File: src/rtl/ifetch_stage.sv
// Instruction-fetch stage: owns the PC, keeps at most one imem read in flight,
// and presents {ins, pc, pc+4, valid} to the decoder through the IF/ID register.
module ifetch_stage #(
    parameter logic [31:0] RESET_PC = 32'h0000_0000
) (
    input  logic        sys_clk,
    input  logic        rst,
    input  logic        stall_i,
    input  logic        flush_i,
    input  logic        redirect_i,
    input  logic [31:0] redirect_pc_i,
    output logic        imem_req_o,
    output logic [31:0] imem_addr_o,
    input  logic        imem_ready_i,
    input  logic        imem_rvalid_i,
    input  logic [31:0] imem_rdata_i,
    output logic [31:0] ins_o,
    output logic [31:0] pc_o,
    output logic [31:0] pc_plus4_o,
    output logic        ins_valid_o,
    output logic [1:0]  fsm_state_o
);

    // Handshake: a request transfers on a cycle where imem_req_o && imem_ready_i;
    // its single response arrives on a later cycle with imem_rvalid_i (no backpressure).
    typedef enum logic [1:0] {
        S_REQ  = 2'd0,
        S_WAIT = 2'd1,
        S_DROP = 2'd2,
        S_HOLD = 2'd3
    } state_t;

    state_t      state_q, state_d;
    logic [31:0] pc_q, pc_d;
    logic [31:0] fetch_pc_q, fetch_pc_d;
    logic [31:0] buf_q, buf_d;
    logic [31:0] buf_pc_q, buf_pc_d;
    logic        deliver;
    logic [31:0] dlv_ins, dlv_pc;
    logic [31:0] target_pc;
    logic        unused_low_bits;

    assign target_pc       = {redirect_pc_i[31:2], 2'b00};
    assign unused_low_bits = ^redirect_pc_i[1:0];

    assign imem_req_o  = (state_q == S_REQ) && !redirect_i && !rst;
    assign imem_addr_o = pc_q;
    assign fsm_state_o = state_q;

    always_comb begin
        state_d    = state_q;
        pc_d       = pc_q;
        fetch_pc_d = fetch_pc_q;
        buf_d      = buf_q;
        buf_pc_d   = buf_pc_q;
        deliver    = 1'b0;
        dlv_ins    = buf_q;
        dlv_pc     = buf_pc_q;
        case (state_q)
            S_REQ: begin
                if (redirect_i) begin
                    pc_d = target_pc;
                end else if (imem_ready_i) begin
                    fetch_pc_d = pc_q;
                    pc_d       = pc_q + 32'd4;
                    state_d    = S_WAIT;
                end
            end
            S_WAIT: begin
                if (imem_rvalid_i) begin
                    if (redirect_i) begin
                        pc_d    = target_pc;
                        state_d = S_REQ;
                    end else if (stall_i) begin
                        buf_d    = imem_rdata_i;
                        buf_pc_d = fetch_pc_q;
                        state_d  = S_HOLD;
                    end else begin
                        deliver = 1'b1;
                        dlv_ins = imem_rdata_i;
                        dlv_pc  = fetch_pc_q;
                        state_d = S_REQ;
                    end
                end else if (redirect_i) begin
                    pc_d    = target_pc;
                    state_d = S_DROP;
                end
            end
            S_DROP: begin
                // The stale response is still owed by memory; swallow it before refetching.
                if (redirect_i) pc_d = target_pc;
                if (imem_rvalid_i) state_d = S_REQ;
            end
            S_HOLD: begin
                if (redirect_i) begin
                    pc_d    = target_pc;
                    state_d = S_REQ;
                end else if (!stall_i) begin
                    deliver = 1'b1;
                    state_d = S_REQ;
                end
            end
            default: state_d = S_REQ;
        endcase
    end

    always_ff @(posedge sys_clk) begin
        if (rst) begin
            state_q     <= S_REQ;
            pc_q        <= RESET_PC;
            fetch_pc_q  <= RESET_PC;
            buf_q       <= 32'h0;
            buf_pc_q    <= RESET_PC;
            ins_o       <= 32'h0;
            pc_o        <= RESET_PC;
            pc_plus4_o  <= RESET_PC + 32'd4;
            ins_valid_o <= 1'b0;
        end else begin
            state_q    <= state_d;
            pc_q       <= pc_d;
            fetch_pc_q <= fetch_pc_d;
            buf_q      <= buf_d;
            buf_pc_q   <= buf_pc_d;
            // Flush keeps pc_o/pc_plus4_o so the bubble still carries a sane PC.
            if (flush_i) begin
                ins_o       <= 32'h0;
                ins_valid_o <= 1'b0;
            end else if (stall_i) begin
                ins_o       <= ins_o;
                ins_valid_o <= ins_valid_o;
            end else if (deliver) begin
                ins_o       <= dlv_ins;
                pc_o        <= dlv_pc;
                pc_plus4_o  <= dlv_pc + 32'd4;
                ins_valid_o <= 1'b1;
            end else begin
                ins_o       <= 32'h0;
                ins_valid_o <= 1'b0;
            end
        end
    end

endmodule

File: config.mk
export PLATFORM = asap7
export DESIGN_NAME = ifetch_stage
export DESIGN_NICKNAME = d
export VERILOG_FILES = /design/src/rtl/ifetch_stage.sv
export SDC_FILE = /design/constraint.sdc
export NUM_CORES = 1
export LEC_CHECK = 0
export ABC_AREA = 1
export BUFFER_PORTS_ARGS = -buffer_cell BUFx4_ASAP7_75t_R
export CAP_MARGIN = 20
export CORE_MARGIN = 1.5
export CORE_UTILIZATION = 40
export CORNER = TC
export DETAILED_ROUTE_END_ITERATION = 6
export GPL_TIMING_DRIVEN = 1
export SYNTH_ARGS = -nofsm -noshare
export SYNTH_HDL_FRONTEND = slang
export SYNTH_SLANG_ARGS = --single-unit
export TNS_END_PERCENT = 20
File: constraint.sdc
# times in ps, capacitances in fF
create_clock -name sys_clk -period 940 [get_ports sys_clk]
set_input_delay 94 -clock sys_clk [delete_from_list [all_inputs] [get_ports sys_clk]]
set_output_delay 94 -clock sys_clk [all_outputs]
set_load 2 [all_outputs]
==> impl_results.md, run 1 <==
- Outcome: completed
- Cell count along the critical path: 7
- Post-cts sizing count: 0
- Row count: 80
- CTS buffer count: 15
- Mean post-synth cell area: 0.120 um^2
- Start point of the worst hold path: redirect_pc_i[2]
- Number of primary I/O pins: between 200 and 250
- Commonest cells after routing, fill and taps aside: 242 x INVx1, 238 x NAND2x1, 217 x DFFHQNx1
- Element type at the critical path end: flip-flop
- Achievable Freq: 1.66 GHz
- Largest net degree at the start of global routing: 111
- Critical path start-end classification: flip-flop to flip-flop
- Placed Area: 206 um^2
- Ordered list of cells on the worst path: AND2x4 > AND2x2 > NAND2x1 > BUFx10 > BUFx24 > NAND2x1 > OA211x2
- Clock-pin transition on the worst setup and hold timing paths: around 16 ps
- Routed Antenna Nets: 0
- Initial drt markers: 164
- Final Cycle Share: 0.640
- PD cells: approximately 4000 nW/um^2
- Wirelength per Cell: 2.35 um
- Setup violators final: 0
- Post-synthesis instance area: approximately 190 um^2
- Synth unique cells: 35
- Worst Path Max Fanout: 91
- Count of mapped cells out of synthesis: 1583
- Initial cell density of the core: 0.404
- # placed instances: around 1.8k
- Critical Path Source Type: flip-flop
- H-tree lvl count: 1
- Buffers & Inverters on Critical Path: 2
- Layout Nets: 1775
- Sum of negative setup slack: 0 ps
- Worst path most repeated cell: NAND2x1
- Total DRC errors in the routed layout: 0
- Hold Fails Final Rpt: 0
- Summed area of non-filler cells in the final layout: 212 um^2
- Most common cell after layout, fill and taps aside: INVx1
- Horiz. Die Dim: 24.8 um
- Pins over their slew limit: 0
- FF-to-FF Start: fsm_state_o[1]
- Largest vdd supply drop: 2.13 mV
- Count of maximum capacitance violations: 0
- Clock insertion delay at the later pin of the skew report: 83 ps
- Port-buffer cells: 194
- Sinks on Clock Net: 217
- Vias per cell: 7.21
- Area growth from synthesis to layout: 12.2%
- Sequential-to-total area share from yosys stat: 0.334
- Share of final-layout standard cells stronger than drive strength 1: 0.301
- Overall fraction of global-route tracks in use: 0.0847
- Max incr delay on CP: 110 ps
- Standard cell core area: 469 um^2
- Die area: 613 um^2
- Clock tree from TritonCTS: done
- Final estimated routing congestion in global placement: 0.558
- CP arrival: 667 ps
- Yosys warning count: 1
- Cell with the largest stage delay on the worst path: AND2x2
- Static leakage power: 0.208 uW
- Worst Setup SP: fsm_state_o[1]
- Vias in the first global route: 12.2k
- CP Data Required Time: 1006 ps
- Number of cells traversed by the worst hold path: 3
- Clock Skew: ~6.9 ps
- Overall overflow remaining after global route: 0
- Category of cells accounting for the largest share of critical-path delay: simple AND/OR/NAND/NOR gates
- Worst slew margin: 0.153
- Slew at the pin with the worst max-slew slack: approximately 270 ps
- Depth of the worst register-to-register path: 7
- Antenna diode count: 0
- HPWL after detailed placement: 3170 um
- Cts-stage hold buffer count: 0
- First-pass GRT wire length: 6790 um
- Async set-or-reset flop fraction in the synthesized netlist: 0
- Buffer type at the clock tree root: BUFx8
- Synth Flop Type: DFFHQNx1
- Unrepaired setup endpoints after global routing: no
- Total iterations of the first detailed-routing run: 4
- Crit path time final: ~600 ps
- Die Span Y: 24.8 um
- Classification of the worst-slack hold path: primary input to flip-flop
- Post-synthesis register bit count: 217
- Post-Route WL: 4400 um
- Buffers inserted during post-CTS setup optimization: 0
- Largest buffer count on any clock path: 3
- Via count: 13.5k
- Post-route insts no fill: roughly 1.9k
[per-stage QoR]
step                power (uW)  hold slack (ps)  utilization  setup slack [ps]
floorplan                  556             51.6            -               556
global placement           594             53.3        0.439               341
detailed placement         595             53.7        0.439               345
CTS                        831             45.0        0.452               380
global route               852             43.9        0.453               309
finish                     825             49.8        0.453               339
[tightest hold or removal path, delay by kind of cell]
family,cells,cell delay (ps)
buf+inv,1,22
compound gates,1,15
simple gates,1,13
[metal layers]
layer	vias to the layer above	global-route usage	part of all wire	wire, um
M1	5353	-	-	-
M2	7368	0.215	0.44	1930
M3	624	0.158	0.44	1950
M4	145	0.0212	0.079	349
M5	0	0.0204	0.037	164
M6	0	0	0	0
M7	-	0	0	0
[registers in the layout, summed over array words and instances, names as in the netlist]
signal and count:
pc_o 30, ins_valid_o 1, buf_pc_q 30, fetch_pc_q 30
pc_plus4_o 30, ins_o 32, imem_addr_o 30, fsm_state_o 2
buf_q 32
[synthesized netlist by cell type, types with 2 or more instances]
cell        n  area [um^2]
AND2x2     56         4.90
AND2x4      2        0.292
AND3x1     28         2.45
AND4x1      5        0.510
AO21x1    108         9.45
AO22x1     10         1.31
AOI21x1    75         8.75
AOI221x1    3        0.612
AOI22x1     9         1.31
BUFx12f     4         1.05
BUFx2      82         5.98
BUFx3       6        0.525
BUFx4f      8        0.933
BUFx6f      6        0.875
DFFHQNx1  217         63.3
INVx1     243         10.6
NAND2x1   238         20.8
NAND2x2    11         1.60
NAND3x1    52         8.34
NAND3x2     2        0.583
NOR2x1     95         8.31
NOR2x2     12         1.75
NOR3x1      3        0.481
OA211x2    87         10.1
OA21x2    104         10.6
OAI21x1    89         10.4
OR3x1      11        0.962
OR4x1       2        0.204
XOR2x2      9         1.44
[path summary, 6_finish.rpt]
kind,to,slack (ps)
hold reg to reg,pc_o[2],53
setup reg to reg,buf_pc_q[26],339
hold / removal,imem_addr_o[2],50
setup / recovery,buf_pc_q[26],339
[layout make-up]
class,instances,area (um^2)
fill,2444,256
clock inverter,1,0.146
tie,6,0.262
sequential,217,63.3
timing repair buffer,205,21.2
clock buffer,24,6.14
tap,160,4.67
inverter,244,10.8
multi-input combinational,1015,106
[power by group]
part           internal [uW]  switching [uW]  leakage (uW)  total, uW
sequential               320            22.7        0.0479        343
clock                    137             102       0.00965        240
combinational           96.7             145         0.151        242
total                    554             271         0.208        825
[cell families after synthesis]
group	count (synthesis)	share of synthesized area
compound gates	487	0.279
xor+xnor	9	0.00762
simple gates	519	0.273
buf+inv	350	0.106
other cells	1	0.000231
flops	217	0.334
Note: power is estimated with default switching activity, not from simulation.
==> run 2: changes to the inputs <==
==> constraint.sdc (replaced) <==
# times in ps, capacitances in fF
create_clock -name sys_clk -period 550 [get_ports sys_clk]
set_input_delay 55 -clock sys_clk [delete_from_list [all_inputs] [get_ports sys_clk]]
set_output_delay 55 -clock sys_clk [all_outputs]
set_load 2 [all_outputs]
==> impl_results.md, run 2 (same netlist as run 1, synthesis figures left out) <==
- H-tree lvl count: 1 (unchanged)
- PD cells: 6550 nW/um^2 (+69%)
- Category of cells accounting for the largest share of critical-path delay: simple AND/OR/NAND/NOR gates
- Clock tree from TritonCTS: done
- Sum of negative setup slack: 0 ps (unchanged)
- Worst Path Max Fanout: 50 (-45%)
- Slew at the pin with the worst max-slew slack: 214 ps (-56.8 ps)
- HPWL after detailed placement: 3190 um (+0.79%)
- Achievable Freq: 2.22 GHz (+34%)
- M4 Routed Length: 347 um (-0.57%)
- Largest buffer count on any clock path: 3 (unchanged)
- Critical path start-end classification: flip-flop to flip-flop
- Worst slew margin: 0.331 (+0.177)
- Buffers & Inverters on Critical Path: 1 (-1)
- Buffer type at the clock tree root: BUFx8
- Port-buffer cells: 194 (unchanged)
- Vias in the first global route: 12.1k (-0.58%)
- Crit path time final: 450 ps (-152 ps)
- Clock-pin transition on the worst setup and hold timing paths: 17 ps (about the same)
- CP arrival: 516 ps (-151 ps)
- Row count: 80 (unchanged)
- Vias per cell: 7.11 (-1.4%)
- Routed Antenna Nets: 0 (unchanged)
- Wirelength per Cell: 2.34 um (-0.49%)
- Post-Route WL: 4400 um (about the same)
- Initial drt markers: 185 (+13%)
- Final Cycle Share: 0.818 (+0.178)
- Summed area of non-filler cells in the final layout: 213 um^2 (+0.28%)
- Critical Path Source Type: flip-flop
- Top flop regs: buf_q (32), ins_o (32)
- Max incr delay on CP: 77 ps (-33 ps)
- Clock insertion delay at the later pin of the skew report: 81 ps (about the same)
- Cell with the largest stage delay on the worst path: DFFHQNx1
- Post-route worst hold slack: 5.89 ps (-43.9 ps)
- Standard cell core area: 469 um^2 (unchanged)
- Sinks on Clock Net: 217 (unchanged)
- Share of final-layout standard cells stronger than drive strength 1: 0.305 (+0.00406)
- Total iterations of the first detailed-routing run: 4 (unchanged)
- Total DRC errors in the routed layout: 0 (unchanged)
- Count of maximum capacitance violations: 0 (unchanged)
- Via count: 13.4k (-0.84%)
- Overall overflow remaining after global route: 0 (unchanged)
- Hold Fails Final Rpt: 0 (unchanged)
- Die area: 613 um^2 (unchanged)
- Ordered list of cells on the worst path: AND2x4 > INVx5 > OAI21x1 > NAND2x1 > NOR2x2 > NAND2x2 > NOR2x2 > NAND3x2 > NOR3x1 > NOR2x2
- Area growth from synthesis to layout: 12.5%
- Largest vdd supply drop: 3.42 mV (+60%)
- M3 routed WL: 1940 um (-0.31%)
- Post-cts sizing count: 0 (unchanged)
- Element type at the critical path end: flip-flop
- Antenna diode count: 0 (unchanged)
- Buffers inserted during post-CTS setup optimization: 0 (unchanged)
- Die Span Y: 24.8 um (unchanged)
- Worst path most repeated cell: NOR2x2
- Classification of the worst-slack hold path: primary input to flip-flop
- Most common cell after layout, fill and taps aside: INVx1
- Outcome: completed
- M2 wire length: 1950 um (+1.1%)
- Internal reg-to-reg setup slack: 100 ps (-238 ps)
- Commonest cells after routing, fill and taps aside: 242 x INVx1, 238 x NAND2x1, 217 x DFFHQNx1
- CTS buffer count: 15 (unchanged)
- CP Data Required Time: 617 ps (-389 ps)
- Clock Skew: 6.40 ps (-0.464 ps)
- Placed Area: 207 um^2 (+0.57%)
- Number of primary I/O pins: 203 (unchanged)
- Unrepaired setup endpoints after global routing: no
- Pins over their slew limit: 0 (unchanged)
- First-pass GRT wire length: 6750 um (-0.60%)
- Static leakage power: 0.208 uW (about the same)
- Largest net degree at the start of global routing: 104 (-6.3%)
- Initial cell density of the core: 0.404 (unchanged)
- Horiz. Die Dim: 24.8 um (unchanged)
- Layout Nets: 1785 (+0.56%)
- Final estimated routing congestion in global placement: 0.566 (+1.4%)
- Setup violators final: 0 (unchanged)
- Overall fraction of global-route tracks in use: 0.0842 (-0.000433)
-- run 2: through the flow --
step	power (uW)	util	std cells	worst slack, ps
after floorplan	950	-	1588	205
after global placement	1020	0.441	1856	98.9
after detailed placement	1020	0.441	1856	92.1
after CTS	1400	0.454	1882	98.1
after global routing	1440	0.454	1882	79.8
final	1400	0.454	1882	100
-- run 2: routing by layer --
layer  vias to the layer above  global-route usage  part of all wire
M5                           0              0.0197             0.035
M3                         629               0.155              0.44
M2                        7227               0.215              0.44
M6                           0                   0                 0
M1                        5373                   -                 -
M7                           -                   0                 0
M4                         148              0.0227             0.079
-- run 2: worst reg2reg max path, delay by kind of cell, from the launching register on --
kind                   cells  stage delay, ps
and+or+nand+nor            8             245
DFF                        1              77
buffers and inverters      1              71
AOI/OAI and AO/OA          1              42
-- run 2: final cells by class --
| class | count | area (um^2) |
|---|---|---|
| fillers | 2461 | 256 |
| clock buffers | 21 | 5.48 |
| well taps | 160 | 4.67 |
| tie cells | 6 | 0.262 |
| inverters | 244 | 10.8 |
| flip-flops and latches | 217 | 63.3 |
| repair buffers | 215 | 22.0 |
| clock inverters | 4 | 0.598 |
| multi-input cells | 1015 | 106 |
-- run 2: worst paths after layout --
path,start,to,depth (start not counted)
worst max-delay path,fsm_state_o[1],pc_plus4_o[26],10
worst min register to register,pc_o[2],pc_o[2],1
worst max register to register,fsm_state_o[1],pc_plus4_o[26],10
worst min-delay path,rst,pc_plus4_o[9],3
-- run 2: power by group --
group          internal [uW]  total (uW)  switching (uW)
registers                547         586            39.2
logic                    167         417             250
clock network            213         392             178
-- run 2: repair_timing --
item,4_1_cts,5_1_grt
setup endpoints to repair,0,0
endpoints found under the hold margin,1,0
hold buffers,1,0
